<file path="src/rtl/aha_ahb_lite_master.sv">
// AHB-Lite initiator: turns one command plus a write-data stream into SINGLE/INCR
// transfers, with 1KB restart, BUSY insertion for starved writes and ERROR cancel.
module aha_ahb_lite_master #(
  parameter int ADDR_W = 32,
  parameter int DATA_W = 32
) (
  input  logic              HCLK,
  input  logic              HRESET,
  input  logic              cmd_valid,
  output logic              cmd_ready,
  input  logic [ADDR_W-1:0] cmd_addr,
  input  logic              cmd_write,
  input  logic [2:0]        cmd_size,
  input  logic [3:0]        cmd_len,
  input  logic              wdata_valid,
  output logic              wdata_ready,
  input  logic [DATA_W-1:0] wdata,
  output logic              rdata_valid,
  output logic [DATA_W-1:0] rdata,
  output logic              done,
  output logic              done_err,
  output logic [4:0]        beats_done,
  output logic [ADDR_W-1:0] HADDR,
  output logic [1:0]        HTRANS,
  output logic [2:0]        HSIZE,
  output logic [2:0]        HBURST,
  output logic              HWRITE,
  output logic [3:0]        HPROT,
  output logic [DATA_W-1:0] HWDATA,
  input  logic              HREADY,
  input  logic [1:0]        HRESP,
  input  logic [DATA_W-1:0] HRDATA
);

  typedef enum logic [2:0] {S_IDLE, S_CHECK, S_RUN, S_DRAIN, S_ERR2, S_FIN} state_t;

  localparam logic [1:0] TR_IDLE   = 2'b00;
  localparam logic [1:0] TR_BUSY   = 2'b01;
  localparam logic [1:0] TR_NONSEQ = 2'b10;
  localparam logic [1:0] TR_SEQ    = 2'b11;

  state_t              state;
  logic [ADDR_W-1:0]   addr_q;
  logic [2:0]          size_q;
  logic [3:0]          len_q;
  logic                write_q;
  logic [4:0]          issue_cnt;
  logic [4:0]          comp_cnt;
  logic                dphase;
  logic                stg_full;
  logic [DATA_W-1:0]   stg_data;

  logic                addr_acc;
  logic                data_done;
  logic                err_now;
  logic [4:0]          total;
  logic [4:0]          fetched;
  logic [4:0]          next_issue;
  logic [ADDR_W-1:0]   incr;
  logic [ADDR_W-1:0]   beat_addr;
  logic                wr_take;
  logic                data_avail;
  logic                illegal;
  logic                unused_hresp;

  assign addr_acc   = HTRANS[1] & HREADY;
  assign data_done  = dphase & HREADY;
  assign err_now    = dphase & HRESP[0] & ~HREADY;
  assign total      = {1'b0, len_q} + 5'd1;
  assign fetched    = issue_cnt + {4'd0, stg_full};
  assign next_issue = issue_cnt + {4'd0, addr_acc};
  assign incr       = {{(ADDR_W-1){1'b0}}, 1'b1} << size_q;
  assign beat_addr  = addr_acc ? HADDR + incr : HADDR;
  assign illegal    = (size_q > 3'd2) || (size_q == 3'd1 && addr_q[0]) ||
                      (size_q == 3'd2 && addr_q[1:0] != 2'b00);

  assign cmd_ready  = (state == S_IDLE);
  // Staging may refill in the same cycle its beat is accepted, so gapless streams
  // produce back-to-back SEQ beats instead of a BUSY between every pair.
  assign wdata_ready = (state == S_RUN) && write_q && (!stg_full || addr_acc) &&
                       !err_now && (fetched < total);
  assign wr_take     = wdata_valid & wdata_ready;
  assign data_avail  = !write_q || (stg_full && !addr_acc) || wr_take;

  assign HPROT        = 4'b0011;
  assign unused_hresp = HRESP[1];

  // NOTE: every register here, including the staging data, is reset so an abort
  // leaves no stale beat that could later be driven onto HWDATA.
  always_ff @(posedge HCLK or posedge HRESET) begin
    if (HRESET) begin
      state       <= S_IDLE;
      addr_q      <= '0;
      size_q      <= '0;
      len_q       <= '0;
      write_q     <= 1'b0;
      issue_cnt   <= '0;
      comp_cnt    <= '0;
      dphase      <= 1'b0;
      stg_full    <= 1'b0;
      stg_data    <= '0;
      rdata_valid <= 1'b0;
      rdata       <= '0;
      done        <= 1'b0;
      done_err    <= 1'b0;
      beats_done  <= '0;
      HADDR       <= '0;
      HTRANS      <= TR_IDLE;
      HSIZE       <= '0;
      HBURST      <= '0;
      HWRITE      <= 1'b0;
      HWDATA      <= '0;
    end else begin
      // NOTE: non-blocking throughout; later assignments in this block override
      // these pulse defaults without creating ordering hazards.
      rdata_valid <= 1'b0;
      done        <= 1'b0;
      done_err    <= 1'b0;

      if (wr_take) begin
        stg_full <= 1'b1;
        stg_data <= wdata;
      end else if (addr_acc && write_q) begin
        stg_full <= 1'b0;
      end

      case (state)
        S_IDLE: begin
          if (cmd_valid) begin
            addr_q     <= cmd_addr;
            size_q     <= cmd_size;
            len_q      <= cmd_len;
            write_q    <= cmd_write;
            issue_cnt  <= '0;
            comp_cnt   <= '0;
            dphase     <= 1'b0;
            stg_full   <= 1'b0;
            beats_done <= '0;
            state      <= S_CHECK;
          end
        end

        S_CHECK: begin
          if (illegal) begin
            done     <= 1'b1;
            done_err <= 1'b1;
            state    <= S_FIN;
          end else begin
            HADDR  <= addr_q;
            HSIZE  <= size_q;
            HWRITE <= write_q;
            HBURST <= (len_q == 4'd0) ? 3'b000 : 3'b001;
            HTRANS <= write_q ? TR_IDLE : TR_NONSEQ;
            state  <= S_RUN;
          end
        end

        S_RUN: begin
          if (err_now) begin
            HTRANS   <= TR_IDLE;
            stg_full <= 1'b0;
            state    <= S_ERR2;
          end else begin
            if (data_done) begin
              comp_cnt <= comp_cnt + 5'd1;
              if (!write_q) begin
                rdata       <= HRDATA;
                rdata_valid <= 1'b1;
              end
            end
            if (addr_acc) begin
              issue_cnt <= next_issue;
              dphase    <= 1'b1;
              if (write_q) HWDATA <= stg_data;
            end else if (data_done) begin
              dphase <= 1'b0;
            end
            // A pending address phase stays frozen until the slave takes it.
            if (!(HTRANS[1] && !HREADY)) begin
              if (next_issue == total) begin
                HTRANS <= TR_IDLE;
                state  <= S_DRAIN;
              end else begin
                HADDR <= beat_addr;
                if (data_avail)
                  HTRANS <= (next_issue == 5'd0 || beat_addr[9:0] == 10'd0) ? TR_NONSEQ : TR_SEQ;
                else
                  HTRANS <= (next_issue == 5'd0) ? TR_IDLE : TR_BUSY;
              end
            end
          end
        end

        S_DRAIN: begin
          if (err_now) begin
            state <= S_ERR2;
          end else if (data_done) begin
            dphase     <= 1'b0;
            comp_cnt   <= comp_cnt + 5'd1;
            beats_done <= comp_cnt + 5'd1;
            done       <= 1'b1;
            state      <= S_FIN;
            if (!write_q) begin
              rdata       <= HRDATA;
              rdata_valid <= 1'b1;
            end
          end
        end

        S_ERR2: begin
          if (HREADY) begin
            dphase     <= 1'b0;
            beats_done <= comp_cnt;
            done       <= 1'b1;
            done_err   <= 1'b1;
            state      <= S_FIN;
          end
        end

        S_FIN:   state <= S_IDLE;
        default: state <= S_IDLE;
      endcase
    end
  end

endmodule
</file>
<file path="config.mk">
export PLATFORM = asap7
export DESIGN_NAME = aha_ahb_lite_master
export DESIGN_NICKNAME = d
export VERILOG_FILES = /design/src/rtl/aha_ahb_lite_master.sv
export SDC_FILE = /design/constraint.sdc
export NUM_CORES = 1
export LEC_CHECK = 0
export BUFFER_PORTS_ARGS = -buffer_cell BUFx4_ASAP7_75t_R
export CAP_MARGIN = 10
export CELL_PAD_IN_SITES_DETAIL_PLACEMENT = 1
export CELL_PAD_IN_SITES_GLOBAL_PLACEMENT = 2
export CORE_MARGIN = 2
export CORE_UTILIZATION = 34
export CORNER = BC
export DETAILED_ROUTE_END_ITERATION = 8
export GPL_TIMING_DRIVEN = 0
export PLACE_DENSITY = 0.77
export RECOVER_POWER = 50
export SETUP_SLACK_MARGIN = 30.0
export SLEW_MARGIN = 20
export SYNTH_ARGS = -nofsm -noshare
export SYNTH_HDL_FRONTEND = slang
export SYNTH_SLANG_ARGS = --single-unit
</file>
<file path="constraint.sdc">
# times in ps, capacitances in fF
create_clock -name HCLK -period 360 [get_ports HCLK]
set_input_delay 18 -clock HCLK [delete_from_list [all_inputs] [get_ports HCLK]]
set_output_delay 18 -clock HCLK [all_outputs]
set_load 1 [all_outputs]
</file>
==> results of run 1 <==
## area by class of cell
| class | instances | area share, % |
|---|---|---|
| Timing Repair Buffer | 559 | 20.7 |
| Buffer | 88 | 3.36 |
| Inverter | 156 | 3.00 |
| Clock inverter | 13 | 0.946 |
| Sequential cell | 198 | 32.7 |
| Clock buffer | 19 | 2.49 |
| Tap cell | 158 | 2.01 |
| Tie cell | 204 | 3.88 |
| Multi-Input combinational cell | 693 | 31.0 |
## metal layers
layer | wire (um) | part of all wire [%]
M2 | 1950 | 39
M3 | 2450 | 49
M4 | 435 | 8.7
M5 | 192 | 3.8
M6 | 0 | 0
M7 | 0 | 0
## critical path, cell delays in order, from the launching register on
cell and delay, ps:
DFFASRHQNx1 42, BUFx6f 15, BUFx12f 12, AND3x4 19, NAND2x2 8, FAx1 22
BUFx3 20, OA21x2 16, AOI221x1 20, AO211x2 26, NAND2x2 12, AO32x1 22
BUFx6f 16, AND3x4 20, AO32x1 17, AO32x1 18
## cell usage in the layout, fill, tap and decap left out, types with 6 or more instances in the layout
cell type    count
AO21x1         107
NOR2x1          16
BUFx2          386
OAI21x1         32
INVx1          153
OA21x2         144
AND2x2          18
AOI21x1         45
AO22x1           6
BUFx4          221
AND4x1          10
DFFASRHQNx1    198
OR3x1           36
NAND2x1         87
OR4x1           16
OA211x2         19
BUFx16f         16
TIEHIx1        200
OR2x2           16
OR5x1            7
AO32x1          20
BUFx6f           8
BUFx3           28
AND3x1          58
XNOR2x2         13
## through the flow
stage          power [mW]  util [%]  std cells  hold slack [ps]  cell area (um2)
3_3_place_gp         3.82      42.6       1718             39.3              196
4_1_cts              5.02      49.8       2078            0.580              229
2_1_floorplan        3.21         -       1339             22.9              169
6_report             5.04      49.9       2088             6.69              230
3_5_place_dp         3.83      42.8       1721             33.4              197
5_1_grt              5.23      49.9       2088             2.16              230
## worst paths after layout
kind,start,endpoint,slack (ps),depth (start not counted)
max in group asynchronous,HRESET,HADDR[21],142,6
min in group asynchronous,HRESET,rdata[14],16,5
setup / recovery,size_q[0],HADDR[22],36,15
hold / removal,cmd_valid,addr_q[26],7,4
hold reg to reg,HWDATA[29],HWDATA[29],39,1
setup reg to reg,size_q[0],HADDR[22],36,15
## flip-flops by register name, indices dropped and copies added, names as in the netlist, 2 cells and up
register / flops
beats_done: 5
HTRANS: 2
len_q: 4
HSIZE: 3
comp_cnt: 5
size_q: 3
issue_cnt: 5
HWDATA: 32
rdata: 32
HADDR: 32
state: 3
addr_q: 32
stg_data: 32
## power breakdown
part | total, mW | switching, mW | internal, mW | leakage [nW]
clock | 0.870 | 0.386 | 0.485 | 6.81
combinational | 2.65 | 1.17 | 1.48 | 101
sequential | 1.52 | 0.227 | 1.29 | 24.0
total | 5.04 | 1.78 | 3.26 | 132
## repair_timing
action	CTS	global route
endpoints found under the setup margin	8	29
hold buffers	315	0
hold endpoints to repair	202	0
setup buffers	10	10
gates resized for setup	8	5
pin swaps	8	13
gates cloned	0	0
## cells by family (layout without fill, tap and decap cells)
kind of cell	after synthesis	count (layout)	share of synthesized area, %
AOI/OAI and AO/OA	395	395	26.3
xor gates and xnor gates	16	16	1.61
adders and majority gates	2	2	0.210
buffers and inverters	244	835	8.82
DFF	198	198	46.9
other	2	204	0.0547
and+or+nand+nor	280	280	16.1
==> qor_table.md, run 1 <==
| Quantity | Reported |
|---|---|
| Pwr dens | 22000 mW/mm2 |
| Share of the yosys chip area belonging to registers | 46.9% |
| Max rail drop VDD | 10200 uV |
| Via count normalized by instance count | 6.66 |
| Top-Level Pins | 230 |
| Proportion of synthesized flip-flops having asynchronous set or reset | 100% |
| Std cell rows | 79 |
| Drc violations | 0 |
| Pre-Repair DR Iteration Count | 4 |
| Setup repair after global routing missed its margin | yes |
| Global-route wire length before repair | 7640 um |
| CTS buffer count | 17 |
| Sequential cell area in the final layout | 75.1 um2 |
| Filler Cell Count | 3248 |
| Final GP Congestion | 0.583 |
| Floorplan Core Area | 461 um2 |
| Number of flip-flops and latches in the synthesized netlist | 198 |
| GRT overflow | 0 |
| Post-synthesis cell count | 1137 |
| GR peak layer | M2 |
| Clock insertion delay at the later pin of the skew report | 65 ps |
| Post-synth top cells | 198 x DFFASRHQNx1, 154 x INVx1, 144 x OA21x2 |
| Type of the most critical hold path | in -> reg |
| Count of buffers inserted at the top-level ports | 221 |
| Wire length reported by the detailed router | 5030 um |
| Fin worst setup slack | 35.8 ps |
| WL per Instance | 2.41 um |
| Global-route track usage on M2 | 20.4% |
| Starting density of the core | 34.7% |
| Type of destination of the critical path | flop |
| Required time of the critical path | 408 ps |
| Placed wire-length estimate after detailed placement | 3530 um |
| Total clock sinks | 198 |
| Final setup vio count | 0 |
| Cell at the root of the clock tree | BUFx8 |
| Dominant synthesized flop cell | DFFASRHQNx1 |
| Final Max Slew Viols | 0 |
| Clock skew after layout | 6.49 ps |
| Area added between synthesis and finish | 43.6% |
| Average instance area after synthesis | 0.141 um2 |
| Arrival time at the worst endpoint | 372 ps |
| Routing usage on M4 | 3.25% |
| Via count of the first global-routing pass | 13300 |
| YS warnings | 1 |
| CTS clock-pin slew for the worst setup and hold paths | 14 ps |
| CTS Buffer Depth | 2 |
| Overall track demand over capacity in global routing | 9.16% |
| Top fanout value on the critical path | 8 |
| Layout Nets | 2029 |
| Hold Violations, Final | 0 |
| Share of final-layout standard cells stronger than drive strength 1 | 47.2% |
| Die extent in y | 25.7 um |
| Top post-synthesis cells by area | DFFASRHQNx1 47%, OA21x2 9.2%, AO21x1 5.8% |
| Die W | 25.7 um |
| Antenna Cells | 0 |
| Slew at the pin closest to its max-slew limit | 271 ps |
| Setup TNS | 0 ps |
| Pre-CTS worst setup slack | 3.15 ps |
| Summed instance area of the synthesized netlist | 160 um2 |
| Period utilisation layout | 90.0% |
| Die area | 660 um2 |
| Fmax | 3080 MHz |
| Final critical delay including setup and external delays | 324 ps |
| Relative slew slack | 15.4% |
| M3 global-route usage | 18.3% |
| Cell taking the most area after synthesis | DFFASRHQNx1 |
| Detailed router's first-iteration violation count | 275 |
| Clock tree from TritonCTS | done |
| Outcome | completed |
| Setup CP Type | reg -> reg |
| Maximum number of pins on one net before global-route repair | 69 |
| Number of distinct library cells after synthesis | 48 |
| Number of maximum-capacitance violations | 0 |
| Most common cell in the synthesized netlist | DFFASRHQNx1 |
| Antenna-violating nets left | 0 |
| Multi-input gate area in the final layout | 71.2 um2 |
| Proportion of netlist area held by the largest area contributor | 46.9% |
| Leakage power figure | 132 nW |
| Count of vias placed by the detailed router | 13900 |
| Kind of start point of the critical path | flop |
| Clock H-tree levels | 4 |
Power figures use the tool's default switching activity.
==> run 2: changes to the inputs <==
ABC_AREA = 1   (was default)
CELL_PAD_IN_SITES_DETAIL_PLACEMENT = 0   (was 1)
==> run 2 against run 1 <==
Effect of this change: utilization fell by 1.4 points; critical endpoint is now HTRANS[0]; count of clock-buffer cells in the layout down 1; sequential power up 7%; hold slack worse by 2.0 ps; largest power group unchanged; maximum frequency up 7.4%; the run now ends with capacitance limit, slew limit unresolved; combinational power rose by 7%; first-iteration DRC count is 20% lower; cell count rose by 2.9%; final area up 1.8%.
==> qor_table.md, run 2 <==
| Quantity | Reported |
|---|---|
| Clock skew after layout | 8.93 ps |
| Filler Cell Count | 2624 |
| Top post-synthesis cells by area | DFFASRHQNx1 45%, NOR2x1 9.4%, AO21x1 8.3% |
| Detailed-routing wirelength on M2 | 1970 um |
| Placed wire-length estimate after detailed placement | 3510 um |
| Via count normalized by instance count | 6.26 |
| Most common cell after layout, fill and taps aside | BUFx2 |
| Number of placed instances, taps included | 1814 |
| Die area | 686 um2 |
| Relative slew slack | -35.8% |
| Count of buffers inserted at the top-level ports | 222 |
| Commonest cells after routing, fill and taps aside | 345 x BUFx2, 222 x BUFx4, 200 x TIEHIx1 |
| Total clock sinks | 198 |
| Multi-input gate area in the final layout | 77.6 um2 |
| Via count of the first global-routing pass | 12400 |
| YS warnings | 1 |
| Buffers & Inverters on Critical Path | 2 |
| Post-synthesis cell count | 1226 |
| Die W | 26.2 um |
| Wire length reported by the detailed router | 4670 um |
| Global-route wire length before repair | 7100 um |
| Net switching power figure | 2.04 mW |
| Antenna Cells | 0 |
| Pre-Repair DR Iteration Count | 4 |
| Outcome | finished with violations |
| CTS clock-pin slew for the worst setup and hold paths | 12 ps |
| Clock share of power | 15.9% |
| Kind of start point of the critical path | flop |
| Required time of the critical path | 408 ps |
| Cell taking the most area after synthesis | DFFASRHQNx1 |
| Number of distinct library cells after synthesis | 44 |
| Antenna-violating nets left | 0 |
| Cts repair resizes | 0 |
| Drc violations | 0 |
| Final setup vio count | 0 |
| Power share of the combinational group | 53.5% |
| Final GP Congestion | 0.557 |
| Sequence of cells on the critical path | BUFx12f > NAND2x2 > NOR2x1 > NAND2x1 > FAx1 > INVx1 > NOR3x1 > AOI21x1 > AND2x2 > OAI21x1 > NAND2x1 > NOR3x1 > NAND2x1 > OAI21x1 > NAND2x1 |
| Area added between synthesis and finish | 39.7% |
| Cell family contributing the most delay on the critical path | simple AND/OR/NAND/NOR gates |
| Slowest cell on the critical path | DFFASRHQNx1 |
| Leakage power figure | 121 nW |
| Top-Level Pins | 230 |
| Sequential cell area in the final layout | 75.1 um2 |
| Overall track demand over capacity in global routing | 8.29% |
| Floorplan Core Area | 483 um2 |
| CTS buffer count | 17 |
| Average instance area after synthesis | 0.137 um2 |
| Max rail drop VDD | 12400 uV |
| Setup CP Type | reg -> reg |
| Dominant synthesized flop cell | DFFASRHQNx1 |
| Post-synth top cells | 198 x DFFASRHQNx1, 184 x INVx1, 179 x NOR2x1 |
| Setup TNS | 0 ps |
| Period utilisation layout | 83.8% |
| Maximum number of pins on one net before global-route repair | 71 |
| Final critical delay including setup and external delays | 302 ps |
| Hold Violations, Final | 0 |
| Cell at the root of the clock tree | BUFx8 |
| Pwr dens | 22700 mW/mm2 |
| Arrival time at the worst endpoint | 349 ps |
| Final instance count without filler cells | 2148 |
| Slew at the pin closest to its max-slew limit | 435 ps |
| Failing checks | capacitance limit, slew limit |
| Fmax | 3310 MHz |
| Clock tree from TritonCTS | done |
| Proportion of netlist area held by the largest area contributor | 44.8% |
| Top fanout value on the critical path | 8 |
| Layout Nets | 2086 |
| Summed instance area of the synthesized netlist | 167 um2 |
| Number of flip-flops and latches in the synthesized netlist | 198 |
| GRT overflow | 0 |
| Total length of routed M3 wires | 2110 um |
| Clock H-tree levels | 4 |
| Share of the yosys chip area belonging to registers | 44.8% |
| Sequential fraction of design power | 30.6% |
| Cell occurring most often along the worst timing path | NAND2x1 |
| Final Max Slew Viols | 65 |
| Largest stage delay on the critical path | 49 ps |
| Number of maximum-capacitance violations | 1 |
| Detailed router's first-iteration violation count | 219 |
| Setup repair after global routing missed its margin | no |
| WL per Instance | 2.18 um |
| Starting density of the core | 34.6% |
| Share of final-layout standard cells stronger than drive strength 1 | 38.3% |
| Clock insertion delay at the later pin of the skew report | 65 ps |
| Proportion of synthesized flip-flops having asynchronous set or reset | 100% |
| Cell internal pwr | 3.27 mW |
| Total Power | 5.31 mW |
| Most common cell in the synthesized netlist | DFFASRHQNx1 |
| Proportion of total power due to net switching | 38.4% |
| CTS Buffer Depth | 2 |
| Type of the most critical hold path | in -> reg |
| Std cell rows | 81 |
| Type of destination of the critical path | flop |
| Count of vias placed by the detailed router | 13500 |
| Total length of routed M4 wires | 459 um |
| Die extent in y | 26.2 um |
run 2: changes by cell type after synthesis, sizes merged, moves of 21 or more:
| cell | delta |
|---|---|
| AO21 | +69 |
| OA21 | -128 |
| NOR2 | +174 |
| XOR2 | +24 |
| INV | +41 |
| AND2 | +21 |
| OR3 | -35 |
| OAI21 | +34 |
| BUF | -28 |
run 2: cells by family after synthesis:
kind of cell / Yosys count / share of synthesized area (%)
adder cells (fa/ha/maj): 1 / 0.122
flip-flops: 198 / 44.8
other: 2 / 0.0523
AND/OR/NAND/NOR: 406 / 23.1
buffers and inverters: 257 / 8.73
XOR/XNOR: 28 / 2.71
AO/OA/AOI/OAI: 334 / 20.5
run 2: final cells by class:
type	instances	area share (%)
clock buffers	18	2.30
repair buffers	527	19.4
tie cells	204	3.82
flip-flops and latches	198	32.1
multi-input cells	769	33.2
plain buffers	60	2.44
clock inverters	13	0.935
inverters	197	3.81
well taps	162	2.02
run 2: worst paths after layout:
check	start	to	slack [ps]	cells after the start
hold / removal	cmd_addr[26]	addr_q[26]	5	5
setup reg to reg	size_q[1]	HTRANS[0]	58	15
setup / recovery	size_q[1]	HTRANS[0]	58	15
min in group asynchronous	HRESET	rdata[11]	105	5
max in group asynchronous	HRESET	HADDR[16]	84	6
hold reg to reg	HSIZE[2]	HSIZE[2]	41	1
run 2: timing repair:
item	4_1_cts	5_1_grt
setup buffers	0	0
hold buffers	300	3
setup endpoints to repair	0	0
hold endpoints to repair	173	4
run 2: metal layers:
| metal | up-vias | track usage [%] |
|---|---|---|
| M7 | - | 0 |
| M6 | 0 | 0 |
| M5 | 2 | 2.01 |
| M4 | 119 | 2.96 |
| M3 | 662 | 15.5 |
| M2 | 7482 | 20.2 |
| M1 | 5187 | - |
run 2: tightest hold or removal path: cells and delay by family:
kind | cells | cell delay, ps
AO/OA/AOI/OAI | 1 | 13
AND/OR/NAND/NOR | 1 | 12
buffers and inverters | 3 | 40
run 2: power by group through the flow:
stage          logic [mW]  registers [mW]  clock network (mW)
5_1_grt              2.99            1.64               0.887
6_report             2.84            1.62               0.844
2_1_floorplan        1.92            1.61                   0
3_3_place_gp         2.59            1.64                   0
4_1_cts              2.86            1.62               0.860
3_5_place_dp         2.61            1.64                   0
run 2: stage by stage:
step | area [um2] | utilization [%] | hold WS, ps | worst slack [ps]
global placement | 204 | 42.2 | 38.4 | 64.9
global route | 234 | 48.4 | 0.0182 | 49.1
finish | 234 | 48.4 | 4.71 | 58.3
CTS | 234 | 48.4 | 0.0699 | 57.1
detailed placement | 204 | 42.3 | 38.6 | 67.2
floorplan | 176 | - | 20.9 | 91.0
==> run 3: changes to the inputs <==
CORE_UTILIZATION = 38   (was 34)
PLACE_DENSITY = 0.81   (was 0.77)
clock period = 280 ps   (was 360 ps; I/O delays follow)
==> run 3 against run 2 <==
Effect of this change: the run ends with setup timing unresolved; critical path depth decreased by 2; critical endpoint is now HADDR[14]; sequential share of layout area decreased by 2.4 points; clock skew increased by 1.7 ps; utilization increased by 9.7 points; setup slack got worse by 64 ps; count of clock-buffer cells in the layout unchanged; via count increased by 7.3%; flip-flop and latch count unchanged.
==> qor_table.md, run 3 (same netlist as run 2, synthesis figures left out) <==
| Quantity | Reported |
|---|---|
| Global-route wire length before repair | 7340 um |
| Clock H-tree levels | 4 |
| Commonest cells after routing, fill and taps aside | 452 x BUFx2, 222 x BUFx4, 200 x TIEHIx1 |
| Design area | 253 um2 |
| Pwr dens | 27700 mW/mm2 |
| Buffers & Inverters on Critical Path | 3 |
| Share of final-layout standard cells stronger than drive strength 1 | 46.0% |
| Detailed router's first-iteration violation count | 275 |
| Period utilisation layout | 102% |
| Net switching power figure | 2.73 mW |
| Via count of the first global-routing pass | 13400 |
| Type of the most critical hold path | in -> reg |
| Finished Core Util | 58.1% |
| Slew at the pin closest to its max-slew limit | 214 ps |
| Cell at the root of the clock tree | BUFx4 |
| End point of the critical path | HADDR[14] |
| CTS Buffer Depth | 2 |
| Area post-placement | 207 um2 |
| Clock skew after layout | 10.6 ps |
| CTS clock-pin slew for the worst setup and hold paths | 16 ps |
| Clock share of power | 12.1% |
| Start point of the critical path | size_q[1] |
| Final critical delay including setup and external delays | 286 ps |
| Arrival time at the worst endpoint | 337 ps |
| Sequential fraction of design power | 30.1% |
| Cell depth of the worst setup path | 13 |
| Failing checks | setup timing |
| Layout Nets | 2264 |
| Setup repair after global routing missed its margin | yes |
| Slowest cell on the critical path | DFFASRHQNx1 |
| Starting density of the core | 38.5% |
| Wire length reported by the detailed router | 4880 um |
| Final GP Congestion | 0.557 |
| Leakage power figure | 141 nW |
| WL per Instance | 2.10 um |
| Worst-case register-to-register setup slack | -6 ps |
| Sequence of cells on the critical path | BUFx12 > NAND2x2 > NOR2x1 > NAND2x1 > FAx1 > INVx1 > BUFx3 > NOR3x1 > OAI21x1 > AOI21x1 > XOR2x2 > NAND2x1 > AOI21x1 |
| Multi-input gate area in the final layout | 81.3 um2 |
| Overall track demand over capacity in global routing | 9.31% |
| Sequential cell area in the final layout | 75.1 um2 |
| Antenna-violating nets left | 0 |
| Die W | 25.0 um |
| Outcome | finished with violations |
| Hold Violations, Final | 0 |
| Relative slew slack | 33.2% |
| Placed wire-length estimate after detailed placement | 3490 um |
| Crit Reg-Reg Startpoint | size_q[1] |
| Total clock sinks | 198 |
| Top-Level Pins | 230 |
| Fmax | 3500 MHz |
| Clock insertion delay at the later pin of the skew report | 73 ps |
| Number of maximum-capacitance violations | 0 |
| Die extent in y | 25.0 um |
| Kind of start point of the critical path | flop |
| Logic depth of the worst register-to-register path | 13 |
| Max rail drop VDD | 9430 uV |
| Via count normalized by instance count | 6.22 |
| Top fanout value on the critical path | 5 |
| Count of buffers inserted at the top-level ports | 222 |
| Antenna Cells | 0 |
| Cell family contributing the most delay on the critical path | simple AND/OR/NAND/NOR gates |
| Std cell rows | 77 |
| Clock tree from TritonCTS | done |
| Most common cell after layout, fill and taps aside | BUFx2 |
| Die area | 624 um2 |
| Type of destination of the critical path | flop |
| Filler Cell Count | 2344 |
| Final Max Slew Viols | 0 |
| Count of vias placed by the detailed router | 14400 |
| Maximum number of pins on one net before global-route repair | 56 |
| Fin worst setup slack | -5.52 ps |
| Floorplan Core Area | 434 um2 |
| Worst reg2reg path endpoint | HADDR[14] |
| Largest stage delay on the critical path | 43 ps |
| Final setup vio count | 15 |
| CTS buffer count | 17 |
| Drc violations | 0 |
| Area added between synthesis and finish | 50.9% |
| Cell internal pwr | 4.27 mW |
| Required time of the critical path | 332 ps |
| GRT overflow | 0 |
| Proportion of total power due to net switching | 39.0% |
| Power share of the combinational group | 57.8% |
| Setup CP Type | reg -> reg |
| Pre-Repair DR Iteration Count | 3 |
[run 3: how the worst min path moves through the flow]
stage                          start          end  slack, ps  depth (start not counted)
after global placement     HRDATA[2]     rdata[2]         34                          2
after global routing       cmd_valid     state[1]        0.4                          6
after detailed placement      HRESET    rdata[10]         33                          2
after floorplan             wdata[0]  stg_data[0]         17                          1
after CTS                 HRDATA[21]    rdata[21]         -5                          5
final                      cmd_valid     state[1]          5                          6
[run 3: power by group through the flow]
| stage | combinational [mW] | clock (mW) | sequential, mW |
|---|---|---|---|
| 3_5_place_dp | 3.43 | 0 | 2.12 |
| 3_3_place_gp | 3.41 | 0 | 2.13 |
| 5_1_grt | 4.23 | 0.897 | 2.14 |
| 4_1_cts | 3.92 | 0.865 | 2.10 |
| 2_1_floorplan | 2.55 | 0 | 2.09 |
| 6_report | 4.05 | 0.849 | 2.11 |
[run 3: final cells by class]
cell class | instances | share of cell area [%]
plain buffers | 60 | 2.83
well taps | 154 | 1.78
clock buffers | 18 | 1.43
flip-flops and latches | 198 | 29.7
repair buffers | 705 | 24.0
tie cells | 204 | 3.53
inverters | 197 | 3.57
multi-input cells | 769 | 32.2
clock inverters | 14 | 0.941
[run 3: repair_timing]
| action | in CTS | in global routing |
|---|---|---|
| endpoints found under the hold margin | 195 | 34 |
| gates resized for setup | 56 | 32 |
| hold buffers | 378 | 34 |
| endpoints found under the setup margin | 70 | 76 |
| cloned | 7 | 2 |
| setup buffers | 42 | 17 |
| pin swaps | 46 | 29 |
[run 3: metrics by stage]
step | hold WS [ps] | worst slack [ps] | power, mW | cells | setup TNS [ps]
floorplan | 16.9 | 12.8 | 4.64 | 1428 | 0
global placement | 34.4 | -8.96 | 5.54 | 1804 | -148
detailed placement | 33.3 | -11.2 | 5.55 | 1807 | -28.1
CTS | -5.29 | 1.27 | 6.88 | 2266 | 0
global route | 0.412 | -15.3 | 7.27 | 2319 | -259
finish | 5.21 | -5.52 | 7.01 | 2319 | -40.5
[run 3: worst reg2reg max path, stage delays in order (launching register included)]
cell,delay (ps)
DFFASRHQNx1,43
BUFx12,23
NAND2x2,13
NOR2x1,12
NAND2x1,16
FAx1,21
INVx1,17
BUFx3,18
NOR3x1,16
OAI21x1,17
AOI21x1,20
XOR2x2,31
NAND2x1,7
AOI21x1,9
[run 3: metal layers]
metal	share of wire (%)	GRT usage, %	routed length [um]
M2	38	21.6	1860
M4	11	3.35	542
M3	48	18.6	2330
M7	0	0	0
M5	3.1	2.00	150
M6	0	0	0
